[src/rtl/dmem_dump_reader.sv]
// Sequential readback engine for the data BRAM debug port, streaming words over valid/ready.
// Optional DUMP_CHECKSUM_EN adds a running modulo-2^DATA_WIDTH sum of transferred words.
module dmem_dump_reader #(
    parameter int ADDR_WIDTH = 10,
    parameter int DATA_WIDTH = 32,
    parameter int RD_LATENCY = 1
) (
    input  logic                  clk,
    input  logic                  rst_n,
    input  logic                  start,
    input  logic [ADDR_WIDTH-1:0] base_addr,
    input  logic [ADDR_WIDTH-1:0] word_count,
    input  logic                  abort,
    output logic                  busy,
    output logic                  done,
    output logic [ADDR_WIDTH-1:0] dbg_addr,
    input  logic [DATA_WIDTH-1:0] dbg_data,
    output logic                  m_valid,
    input  logic                  m_ready,
    output logic [DATA_WIDTH-1:0] m_data,
    output logic [ADDR_WIDTH-1:0] m_addr,
    output logic                  m_last,
    output logic [DATA_WIDTH-1:0] checksum
);

    typedef enum logic [1:0] {IDLE, READ, HOLD, DONE} state_t;

    localparam logic [1:0] LAT = 2'(RD_LATENCY);

    state_t                state, next_state;
    logic [ADDR_WIDTH-1:0] cur_addr;
    logic [ADDR_WIDTH-1:0] remaining;
    logic [1:0]            lat_cnt;
    logic [ADDR_WIDTH-1:0] start_addr;
    logic [ADDR_WIDTH-1:0] next_addr;
    logic                  aborting;

    assign start_addr = base_addr & ~ADDR_WIDTH'(3);
    assign next_addr  = cur_addr + ADDR_WIDTH'(4);
    assign aborting   = abort && (state != IDLE);

    always_ff @(posedge clk or negedge rst_n) begin
        if (!rst_n) state <= IDLE;
        else        state <= next_state;
    end

    always_comb begin
        next_state = state;
        case (state)
            IDLE: if (start) next_state = (word_count == '0) ? DONE : READ;
            READ: if (lat_cnt == LAT) next_state = HOLD;
            HOLD: if (m_valid && m_ready) next_state = m_last ? DONE : READ;
            DONE: next_state = IDLE;
            default: next_state = IDLE;
        endcase
        if (aborting) next_state = IDLE;
    end

    always_comb begin
        busy = (state != IDLE);
        done = (state == DONE);
    end

    // dbg_addr only moves on edges that enter READ, so the BRAM sees a stable address.
    always_ff @(posedge clk or negedge rst_n) begin
        if (!rst_n) begin
            dbg_addr  <= '0;
            m_data    <= '0;
            m_addr    <= '0;
            m_valid   <= 1'b0;
            m_last    <= 1'b0;
            cur_addr  <= '0;
            remaining <= '0;
            lat_cnt   <= '0;
        end else if (aborting) begin
            m_valid <= 1'b0;
            m_last  <= 1'b0;
        end else begin
            case (state)
                IDLE: begin
                    if (start) begin
                        cur_addr  <= start_addr;
                        remaining <= word_count;
                        lat_cnt   <= '0;
                        if (word_count != '0) dbg_addr <= start_addr;
                    end
                end
                READ: begin
                    if (lat_cnt == LAT) begin
                        m_data  <= dbg_data;
                        m_addr  <= cur_addr;
                        m_valid <= 1'b1;
                        m_last  <= (remaining == ADDR_WIDTH'(1));
                    end else begin
                        lat_cnt <= lat_cnt + 2'd1;
                    end
                end
                HOLD: begin
                    if (m_valid && m_ready) begin
                        m_valid   <= 1'b0;
                        m_last    <= 1'b0;
                        remaining <= remaining - ADDR_WIDTH'(1);
                        if (!m_last) begin
                            cur_addr <= next_addr;
                            dbg_addr <= next_addr;
                            lat_cnt  <= '0;
                        end
                    end
                end
                default: ;
            endcase
        end
    end

`ifdef DUMP_CHECKSUM_EN
    logic [DATA_WIDTH-1:0] sum_q;

    always_ff @(posedge clk or negedge rst_n) begin
        if (!rst_n)
            sum_q <= '0;
        else if (state == IDLE && start)
            sum_q <= '0;
        else if (state == HOLD && m_valid && m_ready && !abort)
            sum_q <= sum_q + m_data;
    end

    assign checksum = sum_q;
`else
    assign checksum = '0;
`endif

endmodule

[config.mk]
export PLATFORM = asap7
export DESIGN_NAME = dmem_dump_reader
export DESIGN_NICKNAME = d
export VERILOG_FILES = /design/src/rtl/dmem_dump_reader.sv
export SDC_FILE = /design/constraint.sdc
export NUM_CORES = 1
export LEC_CHECK = 0
export ABC_AREA = 1
export ABC_CLOCK_PERIOD_IN_PS = 200
export BUFFER_PORTS_ARGS = -buffer_cell BUFx3_ASAP7_75t_R
export CAP_MARGIN = 30
export CORE_MARGIN = 2
export CORE_UTILIZATION = 48
export CORNER = BC
export CTS_CLUSTER_DIAMETER = 25
export DETAILED_ROUTE_END_ITERATION = 10
export PLACE_DENSITY_LB_ADDON = 0.25
export SLEW_MARGIN = 20
export SYNTH_ARGS = -nofsm -noshare
export SYNTH_HDL_FRONTEND = slang
export SYNTH_SLANG_ARGS = --single-unit
[constraint.sdc]
# times in ps, capacitances in fF
create_clock -name clk -period 200 [get_ports clk]
set_clock_uncertainty 10 [all_clocks]
set_input_delay 10 -clock clk [delete_from_list [all_inputs] [get_ports clk]]
set_output_delay 10 -clock clk [all_outputs]
set_load 2 [all_outputs]
==> metrics.md, run 1 <==
| Metric | Value |
|---|---|
| H-tree levels | `3` |
| Rel. slew slack | `0.570` |
| Number of remaining DRC errors | `0` |
| Maximum number of pins on one net before global-route repair | `43` |
| Arrival time at the worst endpoint | `228 ps` |
| Die extent in y | `15.5 µm` |
| Critical path start-end classification | `flop to flop` |
| # clock sinks | `78` |
| Tmin final | `204 ps` |
| Detailed-routing wirelength on M2 | `615 µm` |
| Total power density per cell area | `36100 nW/µm²` |
| CP max-delay cell | `DFFASRHQNx1_ASAP7_75t_R` |
| Total congestion overflow | `0` |
| Number of search-and-repair iterations in the first detailed-routing pass | `4` |
| Highest cell delay on the worst timing path | `50 ps` |
| Signed area change from the synthesized netlist to the final layout | `48.1%` |
| Ratio of cells with drive above 1 in the final layout | `0.413` |
| Category of the worst setup path capture point | `flop` |
| Largest voltage drop on the vdd net | `0.00948 V` |
| Sequential share of the synthesized area | `0.466` |
| Post-route total power | `3.38 mW` |
| Global-route total usage across every layer | `0.0853` |
| Period utilization | `1.02` |
| Vias post-DR | `5486` |
| Detailed Route WL | `1710 µm` |
| Max cap viols | `0` |
| Top layer in use | `M5` |
| Setup repair after global routing missed its margin | `yes` |
| Number of warnings reported in the yosys synthesis log | `1` |
| FFs w/ async S/R, synth | `1.00` |
| Placed Instance Area | `80.2 µm²` |
| Total Neg Setup Slack | `-35.1 ps` |
| Number of register bits inferred by synthesis | `78` |
| Placeable Area | `126 µm²` |
| Post-detailed-route count of antenna-violating nets | `0` |
| CTS Root Buffer Type | `BUFx4_ASAP7_75t_R` |
| Gate Count Post-Synth | `480` |
| WL per Instance | `1.83 µm` |
| Total of endpoints with negative setup slack in the final report | `21` |
| Clock insertion delay at the later pin of the skew report | `47 ps` |
| Maximum clock frequency | `4900 MHz` |
| Count of placed standard cells in the final layout, fillers left out | `934` |
| Iter 0 DRT Violations | `127` |
| Cell area after synthesis | `63.4 µm²` |
| Status | `finished with violations` |
| Final WS setup | `-4.05 ps` |
| Clock buffer count from CTS | `9` |
| Failing checks | `setup timing` |
| Sum of M4 wire segment lengths after detailed routing | `192 µm` |
| Core occupancy in the finished layout | `0.744` |
| Overall die width | `15.5 µm` |
| Post-synthesis area per instance | `0.132 µm²` |
| TritonCTS clock tree | `done` |
| Routability Congestion | `0.559` |
| Number of distinct standard cells referenced by the synthesized netlist | `34` |
| Die area | `240 µm²` |
| Max-slew violation count | `0` |
| Final hold violation count | `0` |
| Top FF cell, synth | `DFFASRHQNx1_ASAP7_75t_R` |
| Nets@finish | `904` |
| Number of cells in the design after placement | `766` |
| First-pass GRT wire length | `2700 µm` |
| M3 routed wirelength | `810 µm` |
| Worst-path cell chain | `BUFx6f > INVx5 > AND3x1 > BUFx10 > AND3x1 > AO21x1` |
| Post-route cell area | `93.9 µm²` |
| Largest fanout on the critical path | `32` |
| Element type at the critical path start | `flop` |
| Standard-cell rows | `41` |
| Antenna Cells | `0` |
| Cell repeated most along the worst path | `AND3x1_ASAP7_75t_R` |
| Setup slack at placement | `-4.10 ps` |
| Mean number of vias per cell | `5.87` |
| Vias in the first global route | `5280` |
| Top-level I/O count | `145` |
| Worst hold path type | `input pin to flop` |
| Transition time at the pin with the least slew margin | `138 ps` |
| Clk pin slew, worst setup/hold paths | `19 ps` |
| Required time at the worst-slack endpoint | `224 ps` |
| DP HPWL | `1170 µm` |
| P_leak | `47.8 nW` |
| WHS | `1.67 ps` |
| Starting density of the core | `0.503` |
| Max Buffers Root-to-Sink | `2` |
| Port bufs | `110` |
[worst paths after layout]
check,startpoint,end,slack [ps],cells past startpoint
worst max-delay path,state[0],m_data[19],-4,6
worst max register to register,state[0],m_data[19],-4,6
min in group asynchronous,rst_n,m_data[0],11,6
worst min-delay path,word_count[2],remaining[2],2,6
max in group asynchronous,rst_n,m_data[13],129,5
worst min register to register,m_valid,m_valid,29,1
[per-layer routing]
| metal | track usage | up-vias |
|---|---|---|
| M1 | - | 2100 |
| M2 | 0.191 | 2886 |
| M3 | 0.172 | 418 |
| M4 | 0.0227 | 82 |
| M5 | 0.0314 | 0 |
| M6 | 0 | 0 |
| M7 | 0 | - |
[logic make-up (layout without fill, tap and decap cells)]
| kind of cell | Yosys count | in the layout | share of synthesized area |
|---|---|---|---|
| flops | 78 | 78 | 0.466 |
| buf+inv | 130 | 394 | 0.117 |
| simple gates | 162 | 162 | 0.243 |
| other cells | 2 | 110 | 0.00138 |
| compound gates | 105 | 105 | 0.165 |
| xor+xnor | 3 | 3 | 0.00759 |
[what timing repair did]
| item | CTS | global route |
|---|---|---|
| endpoints found under the setup margin | 19 | 49 |
| hold buffers | 145 | 0 |
| hold endpoints to repair | 106 | 0 |
| setup buffers | 3 | 3 |
| pin swaps | 2 | 2 |
| cloned | 0 | 1 |
| gates resized for setup | 3 | 8 |
[cells in the mapped netlist (all sizes together) (2+ instances only)]
master	number	area [µm²]
AND3	41	3.70
DFFASRHQN	78	29.6
OR4	2	0.204
OAI21	16	1.87
AND2	8	0.700
OA21	7	0.714
NOR3	4	0.904
AO21	63	5.51
NAND3	3	0.612
NAND2	47	4.23
INV	81	3.63
AND4	2	0.204
AOI21	13	1.52
OAI22	2	0.292
XOR2	2	0.321
BUF	49	3.76
NOR2	54	4.78
[worst max-delay path: cells and delay by family, from the launching register on]
kind	cells	cell delay (ps)
AND/OR/NAND/NOR	2	52
buffers and inverters	3	51
flip-flops	1	50
AO/OA/AOI/OAI	1	14
[sequential cells by signal, summed over array words and instances, names as in the netlist]
signal,flops
state,2
m_addr,10
m_last,1
cur_addr,10
m_data,32
dbg_addr,10
m_valid,1
lat_cnt,2
remaining,10
[layout make-up]
class / count / area [µm²]
Clock buffer: 12 / 1.46
Fill cell: 596 / 32.3
Sequential cell: 78 / 29.6
Inverter: 81 / 3.65
Tie cell: 110 / 4.81
Multi-Input combinational cell: 270 / 26.9
Timing Repair Buffer: 297 / 24.7
Clock inverter: 4 / 0.335
Tap cell: 82 / 2.39
[power by group]
part,switching (mW),internal [mW]
registers,0.116,0.902
logic,1.04,0.921
clock network,0.211,0.193
total,1.37,2.02
[placed cells by master (no fill, tap or decap), types with 3 or more instances in the layout]
master                   netlist  final
NOR2x2_ASAP7_75t_R             1      4
AND2x2_ASAP7_75t_R             8      8
INVx2_ASAP7_75t_R              3      3
BUFx6f_ASAP7_75t_R             2     13
TIEHIx1_ASAP7_75t_R            1     78
AOI21x1_ASAP7_75t_R           13     13
DFFASRHQNx1_ASAP7_75t_R       78     78
NAND2x1_ASAP7_75t_R           45     42
AND3x1_ASAP7_75t_R            40     39
OAI21x1_ASAP7_75t_R           16     16
TIELOx1_ASAP7_75t_R            1     32
BUFx3_ASAP7_75t_R              3    137
OA21x2_ASAP7_75t_R             7      7
NAND2x2_ASAP7_75t_R            2      5
BUFx4_ASAP7_75t_R              0      9
BUFx2_ASAP7_75t_R             44    147
AO21x1_ASAP7_75t_R            63     63
INVx1_ASAP7_75t_R             77     77
NOR2x1_ASAP7_75t_R            53     50
No activity file was read; power rests on OpenSTA's default activity.
==> run 2: changes to the inputs <==
--- a/config.mk
+++ b/config.mk
@@ -14,7 +14,8 @@
 export CORNER = BC
 export CTS_CLUSTER_DIAMETER = 25
 export DETAILED_ROUTE_END_ITERATION = 10
-export PLACE_DENSITY_LB_ADDON = 0.25
+export GPL_ROUTABILITY_DRIVEN = 0
+export PLACE_DENSITY_LB_ADDON = 0.05
 export SLEW_MARGIN = 20
 export SYNTH_ARGS = -nofsm -noshare
 export SYNTH_HDL_FRONTEND = slang
==> metrics.md, run 2 (same netlist as run 1, synthesis figures left out) <==
| Metric | Value |
|---|---|
| Hold Path Cell Cnt | `6` |
| Worst-path cell chain | `BUFx6f > NAND3x1 > INVx2 > OAI21x1 > NOR3x2 > NAND2x2 > NAND2x1 > NAND2x1` |
| Vias in the first global route | `5233` |
| Largest voltage drop on the vdd net | `0.0100 V` |
| Sequential fraction of design power | `0.304` |
| Sum of M4 wire segment lengths after detailed routing | `182 µm` |
| Clk network pwr share | `0.122` |
| Starting density of the core | `0.503` |
| Max Buffers Root-to-Sink | `2` |
| First-pass GRT wire length | `2630 µm` |
| Layout fillers | `636` |
| Period utilization | `1.02` |
| Detailed Route WL | `1650 µm` |
| Max cap viols | `0` |
| HP Start | `base_addr[7]` |
| Rel. slew slack | `0.667` |
| H-tree levels | `3` |
| Tmin final | `205 ps` |
| Overall die width | `15.5 µm` |
| Terminus of the critical flop-to-flop path | `dbg_addr[6]` |
| Largest fanout on the critical path | `9` |
| Clk pin slew, worst setup/hold paths | `18 ps` |
| Critical path start-end classification | `flop to flop` |
| Setup slack at placement | `-5.40 ps` |
| WHS | `2.00 ps` |
| Standard-cell rows | `41` |
| Port bufs | `110` |
| P_leak | `47.2 nW` |
| Total of endpoints with negative setup slack in the final report | `18` |
| Number of search-and-repair iterations in the first detailed-routing pass | `2` |
| Highest cell delay on the worst timing path | `47 ps` |
| Arrival time at the worst endpoint | `228 ps` |
| Placeable Area | `126 µm²` |
| Worst reg2reg setup slack | `-5 ps` |
| Maximum number of pins on one net before global-route repair | `33` |
| Launch instance of the worst register-to-register path | `state[0]` |
| Post-route cell area | `93.6 µm²` |
| Register bank with the most flops | `m_data` |
| Top library cells by usage in the layout, fill and taps aside | `BUFx2_ASAP7_75t_R (152), BUFx3_ASAP7_75t_R (137), DFFASRHQNx1_ASAP7_75t_R (78), TIEHIx1_ASAP7_75t_R (78), INVx1_ASAP7_75t_R (77)` |
| Antenna Cells | `0` |
| Total congestion overflow | `0` |
| Post-detailed-route count of antenna-violating nets | `0` |
| P_int | `2.01 mW` |
| Element type at the critical path start | `flop` |
| Total power density per cell area | `35800 nW/µm²` |
| Status | `finished with violations` |
| Iter 0 DRT Violations | `90` |
| Clock insertion delay at the later pin of the skew report | `48 ps` |
| Die extent in y | `15.5 µm` |
| Signed area change from the synthesized netlist to the final layout | `47.7%` |
| Worst reg-to-reg path cell count | `8` |
| TritonCTS clock tree | `done` |
| DP HPWL | `1160 µm` |
| Final hold violation count | `0` |
| Ratio of cells with drive above 1 in the final layout | `0.413` |
| Clock buffer count from CTS | `9` |
| Worst hold path type | `input pin to flop` |
| Cell repeated most along the worst path | `NAND2x1_ASAP7_75t_R` |
| Largest register FFs | `32` |
| Logic gate share of total power | `0.574` |
| Die area | `240 µm²` |
| Category of the worst setup path capture point | `flop` |
| Switch share | `0.401` |
| WL per Instance | `1.76 µm` |
| Placed Instance Area | `79.8 µm²` |
| Number of remaining DRC errors | `0` |
| WHS Endpoint | `cur_addr[7]` |
| Transition time at the pin with the least slew margin | `107 ps` |
| Maximum clock frequency | `4880 MHz` |
| Detailed-routing wirelength on M2 | `593 µm` |
| Most common cell after layout, fill and taps aside | `BUFx2_ASAP7_75t_R` |
| Mean number of vias per cell | `5.91` |
| Setup repair after global routing missed its margin | `yes` |
| Max-slew violation count | `0` |
| Vias post-DR | `5528` |
| Start point of the critical path | `state[0]` |
| Failing checks | `setup timing` |
| CTS Root Buffer Type | `BUFx4_ASAP7_75t_R` |
| Final WS setup | `-4.75 ps` |
| Top-level I/O count | `145` |
| Power spent charging and discharging nets | `1.34 mW` |
| # clock sinks | `78` |
| M3 routed wirelength | `798 µm` |
| CP max-delay cell | `DFFASRHQNx1_ASAP7_75t_R` |
| Nets@finish | `906` |
| Required time at the worst-slack endpoint | `223 ps` |
| Global-route total usage across every layer | `0.0831` |
==> run 2: final cells by class <==
class / instances / area [µm²] / share of cell area
clock buffer: 13 / 1.63 / 0.0174
multi-input combinational: 270 / 26.8 / 0.286
tie: 110 / 4.81 / 0.0514
clock inverter: 2 / 0.160 / 0.00171
inverter: 81 / 3.66 / 0.0391
timing repair buffer: 299 / 24.6 / 0.263
sequential: 78 / 29.6 / 0.316
tap: 82 / 2.39 / 0.0255
==> run 2: timing repair <==
action                                 4_1_cts  5_1_grt
setup buffers                                2        3
pin swaps                                    0        4
gates cloned                                 1        0
setup endpoints to repair                   24       70
gates resized for setup                      2       11
endpoints found under the hold margin      142        0
hold buffers                               151        0
==> run 2: per-layer routing <==
metal,up-vias,share of wire,track usage
M2,2976,0.36,0.177
M6,0,0,0
M3,367,0.48,0.169
M7,-,0,0
M5,2,0.046,0.0309
M1,2103,-,-
M4,80,0.11,0.0300
==> run 2: critical path: cells and delay by family, from the launching register on <==
kind / cells / cell delay, ps
compound gates: 1 / 17
buf+inv: 2 / 29
flops: 1 / 47
simple gates: 5 / 83
==> run 2: per-stage QoR <==
| step | utilization | std cells | TNS [ps] | total power [mW] |
|---|---|---|---|---|
| floorplan | - | 588 | -270 | 2.28 |
| global placement | 0.633 | 763 | -2.57 | 2.80 |
| detailed placement | 0.633 | 763 | -10.1 | 2.82 |
| CTS | 0.737 | 932 | -18.2 | 3.32 |
| global route | 0.742 | 935 | -207 | 3.47 |
| finish | 0.742 | 935 | -33.6 | 3.35 |
==> run 2: worst max-delay path by stage <==
stage | to | slack (ps)
3_5_place_dp | cur_addr[9] | -5
6_report | dbg_addr[6] | -5
4_1_cts | cur_addr[9] | -3
5_1_grt | dbg_addr[6] | -13
2_1_floorplan | cur_addr[9] | -16
3_3_place_gp | cur_addr[9] | -3
==> run 2: power by group through the flow <==
| stage | Clock (mW) | Sequential, mW | Combinational (mW) |
|---|---|---|---|
| floorplan | 0 | 1.06 | 1.22 |
| global placement | 0 | 1.03 | 1.76 |
| detailed placement | 0 | 1.04 | 1.78 |
| CTS | 0.418 | 1.02 | 1.88 |
| global route | 0.434 | 1.03 | 2.01 |
| finish | 0.411 | 1.02 | 1.92 |
==> run 3: changes to the inputs <==
--- a/config.mk
+++ b/config.mk
@@ -15,6 +15,7 @@
 export CTS_CLUSTER_DIAMETER = 25
 export DETAILED_ROUTE_END_ITERATION = 10
 export GPL_ROUTABILITY_DRIVEN = 0
+export MAX_ROUTING_LAYER = M5
 export PLACE_DENSITY_LB_ADDON = 0.05
 export SLEW_MARGIN = 20
 export SYNTH_ARGS = -nofsm -noshare
==> metrics.md, run 3 (same netlist as run 1, synthesis figures left out) <==
| Metric | Value |
|---|---|
| Iter 0 DRT Violations | `143` |
| Category of the worst setup path capture point | `flop` |
| DP HPWL | `1150 µm` |
| Status | `finished with violations` |
| Largest voltage drop on the vdd net | `0.0101 V` |
| Detailed Route WL | `1680 µm` |
| Total congestion overflow | `0` |
| Cell repeated most along the worst path | `BUFx6f_ASAP7_75t_R` |
| Top-level I/O count | `145` |
| Max Buffers Root-to-Sink | `2` |
| Sum of M4 wire segment lengths after detailed routing | `179 µm` |
| Worst hold path type | `input pin to flop` |
| Final hold violation count | `0` |
| Port bufs | `110` |
| Clock buffer count from CTS | `9` |
| TritonCTS clock tree | `done` |
| Arrival time at the worst endpoint | `228 ps` |
| Cell family with the largest share of critical-path delay | `simple AND/OR/NAND/NOR gates` |
| Standard-cell rows | `41` |
| Antenna Cells | `0` |
| Clock insertion delay at the later pin of the skew report | `47 ps` |
| Highest cell delay on the worst timing path | `47 ps` |
| Maximum number of pins on one net before global-route repair | `33` |
| Worst-path cell chain | `BUFx6f > NAND3x1 > NAND2x1 > NAND3x2 > NOR3x2 > BUFx6f > BUFx3 > AOI21x1` |
| Final WS setup | `-2.67 ps` |
| Most common cell after layout, fill and taps aside | `BUFx2_ASAP7_75t_R` |
| Starting density of the core | `0.503` |
| Number of remaining DRC errors | `0` |
| Top library cells by usage in the layout, fill and taps aside | `BUFx2_ASAP7_75t_R (152), BUFx3_ASAP7_75t_R (139), DFFASRHQNx1_ASAP7_75t_R (78), TIEHIx1_ASAP7_75t_R (78), INVx1_ASAP7_75t_R (77)` |
| Max-slew violation count | `0` |
| Maximum clock frequency | `4930 MHz` |
| CP bufs+invs | `3` |
| Period utilization | `1.01` |
| Setup repair after global routing missed its margin | `yes` |
| Vias in the first global route | `5273` |
| Largest register FFs | `32` |
| # clock sinks | `78` |
| M3 routed wirelength | `794 µm` |
| Worst reg2reg setup slack | `-3 ps` |
| Placeable Area | `126 µm²` |
| Failing checks | `setup timing` |
| Signed area change from the synthesized netlist to the final layout | `48.5%` |
| WHS | `1.80 ps` |
| Clk pin slew, worst setup/hold paths | `18 ps` |
| Element type at the critical path start | `flop` |
| Ratio of cells with drive above 1 in the final layout | `0.417` |
| Register bank with the most flops | `m_data` |
| Detailed-routing wirelength on M2 | `609 µm` |
| WL per Instance | `1.79 µm` |
| Post-detailed-route count of antenna-violating nets | `0` |
| Number of search-and-repair iterations in the first detailed-routing pass | `2` |
| Layout fillers | `627` |
| Largest fanout on the critical path | `7` |
| Overall die width | `15.5 µm` |
| Rel. slew slack | `0.682` |
| Mean number of vias per cell | `5.93` |
| First-pass GRT wire length | `2650 µm` |
| Transition time at the pin with the least slew margin | `102 ps` |
| Nets@finish | `911` |
| P_leak | `47.7 nW` |
| CTS Root Buffer Type | `BUFx4_ASAP7_75t_R` |
| Max cap viols | `0` |
| Global-route total usage across every layer | `0.110` |
| Tmin final | `203 ps` |
| Total power density per cell area | `36200 nW/µm²` |
| H-tree levels | `3` |
| Required time at the worst-slack endpoint | `226 ps` |
| Setup slack at placement | `-5.00 ps` |
| Post-route total power | `3.41 mW` |
| Total Neg Setup Slack | `-7.45 ps` |
| CP max-delay cell | `DFFASRHQNx1_ASAP7_75t_R` |
| Vias post-DR | `5567` |
| Critical path start-end classification | `flop to flop` |
| Total of endpoints with negative setup slack in the final report | `9` |
| Die area | `240 µm²` |
| Die extent in y | `15.5 µm` |
[run 3: cell count changes in the layout (fill, tap and decap cells not counted), sizes merged]
cell / previous run / this run
BUF: 312 / 316
[run 3: path summary, 6_finish.rpt]
| kind | to | depth (start not counted) | startpoint |
|---|---|---|---|
| max reg2reg | dbg_addr[9] | 8 | state[0] |
| max | dbg_addr[9] | 8 | state[0] |
| min in group asynchronous | m_data[26] | 5 | rst_n |
| max in group asynchronous | remaining[3] | 5 | rst_n |
| min | remaining[4] | 6 | word_count[4] |
| min reg2reg | m_valid | 1 | m_valid |
[run 3: layout make-up]
class,count,area [µm²],share of cell area
tie,110,4.81,0.0511
tap,82,2.39,0.0254
sequential,78,29.6,0.314
clock buffer,12,1.62,0.0172
inverter,81,3.65,0.0387
multi-input combinational,270,26.8,0.285
clock inverter,2,0.160,0.00170
timing repair buffer,304,25.1,0.267
[run 3: report_power, final]
group	switching, mW	leakage, nW	internal, mW
Clock	0.201	1.48	0.214
Sequential	0.118	8.76	0.903
Combinational	1.04	37.5	0.930
Total	1.36	47.7	2.05
[run 3: timing repair]
action	CTS	global route
cloned	1	0
setup endpoints to repair	23	60
gates resized for setup	3	14
pin swaps	0	5
hold buffers	152	0
hold endpoints to repair	134	0
setup buffers	3	6
[run 3: worst register-to-register path, stage delays in order, from the launching register on]
cell,delay [ps]
DFFASRHQNx1_ASAP7_75t_R,47
BUFx6f_ASAP7_75t_R,20
NAND3x1_ASAP7_75t_R,20
NAND2x1_ASAP7_75t_R,16
NAND3x2_ASAP7_75t_R,22
NOR3x2_ASAP7_75t_R,17
BUFx6f_ASAP7_75t_R,18
BUFx3_ASAP7_75t_R,14
AOI21x1_ASAP7_75t_R,7
[run 3: stage by stage]
step | util | std cells | cell area (µm²)
floorplan | - | 588 | 68.4
global placement | 0.633 | 763 | 79.8
detailed placement | 0.633 | 763 | 79.8
CTS | 0.738 | 933 | 93.1
global route | 0.747 | 939 | 94.2
finish | 0.747 | 939 | 94.2
[run 3: routing by layer]
layer | vias up | global-route usage | share of wire
M1 | 2112 | - | -
M7 | - | - | 0
M5 | 0 | 0.0361 | 0.058
M2 | 2989 | 0.185 | 0.36
M4 | 82 | 0.0272 | 0.11
M3 | 384 | 0.167 | 0.47
M6 | 0 | - | 0
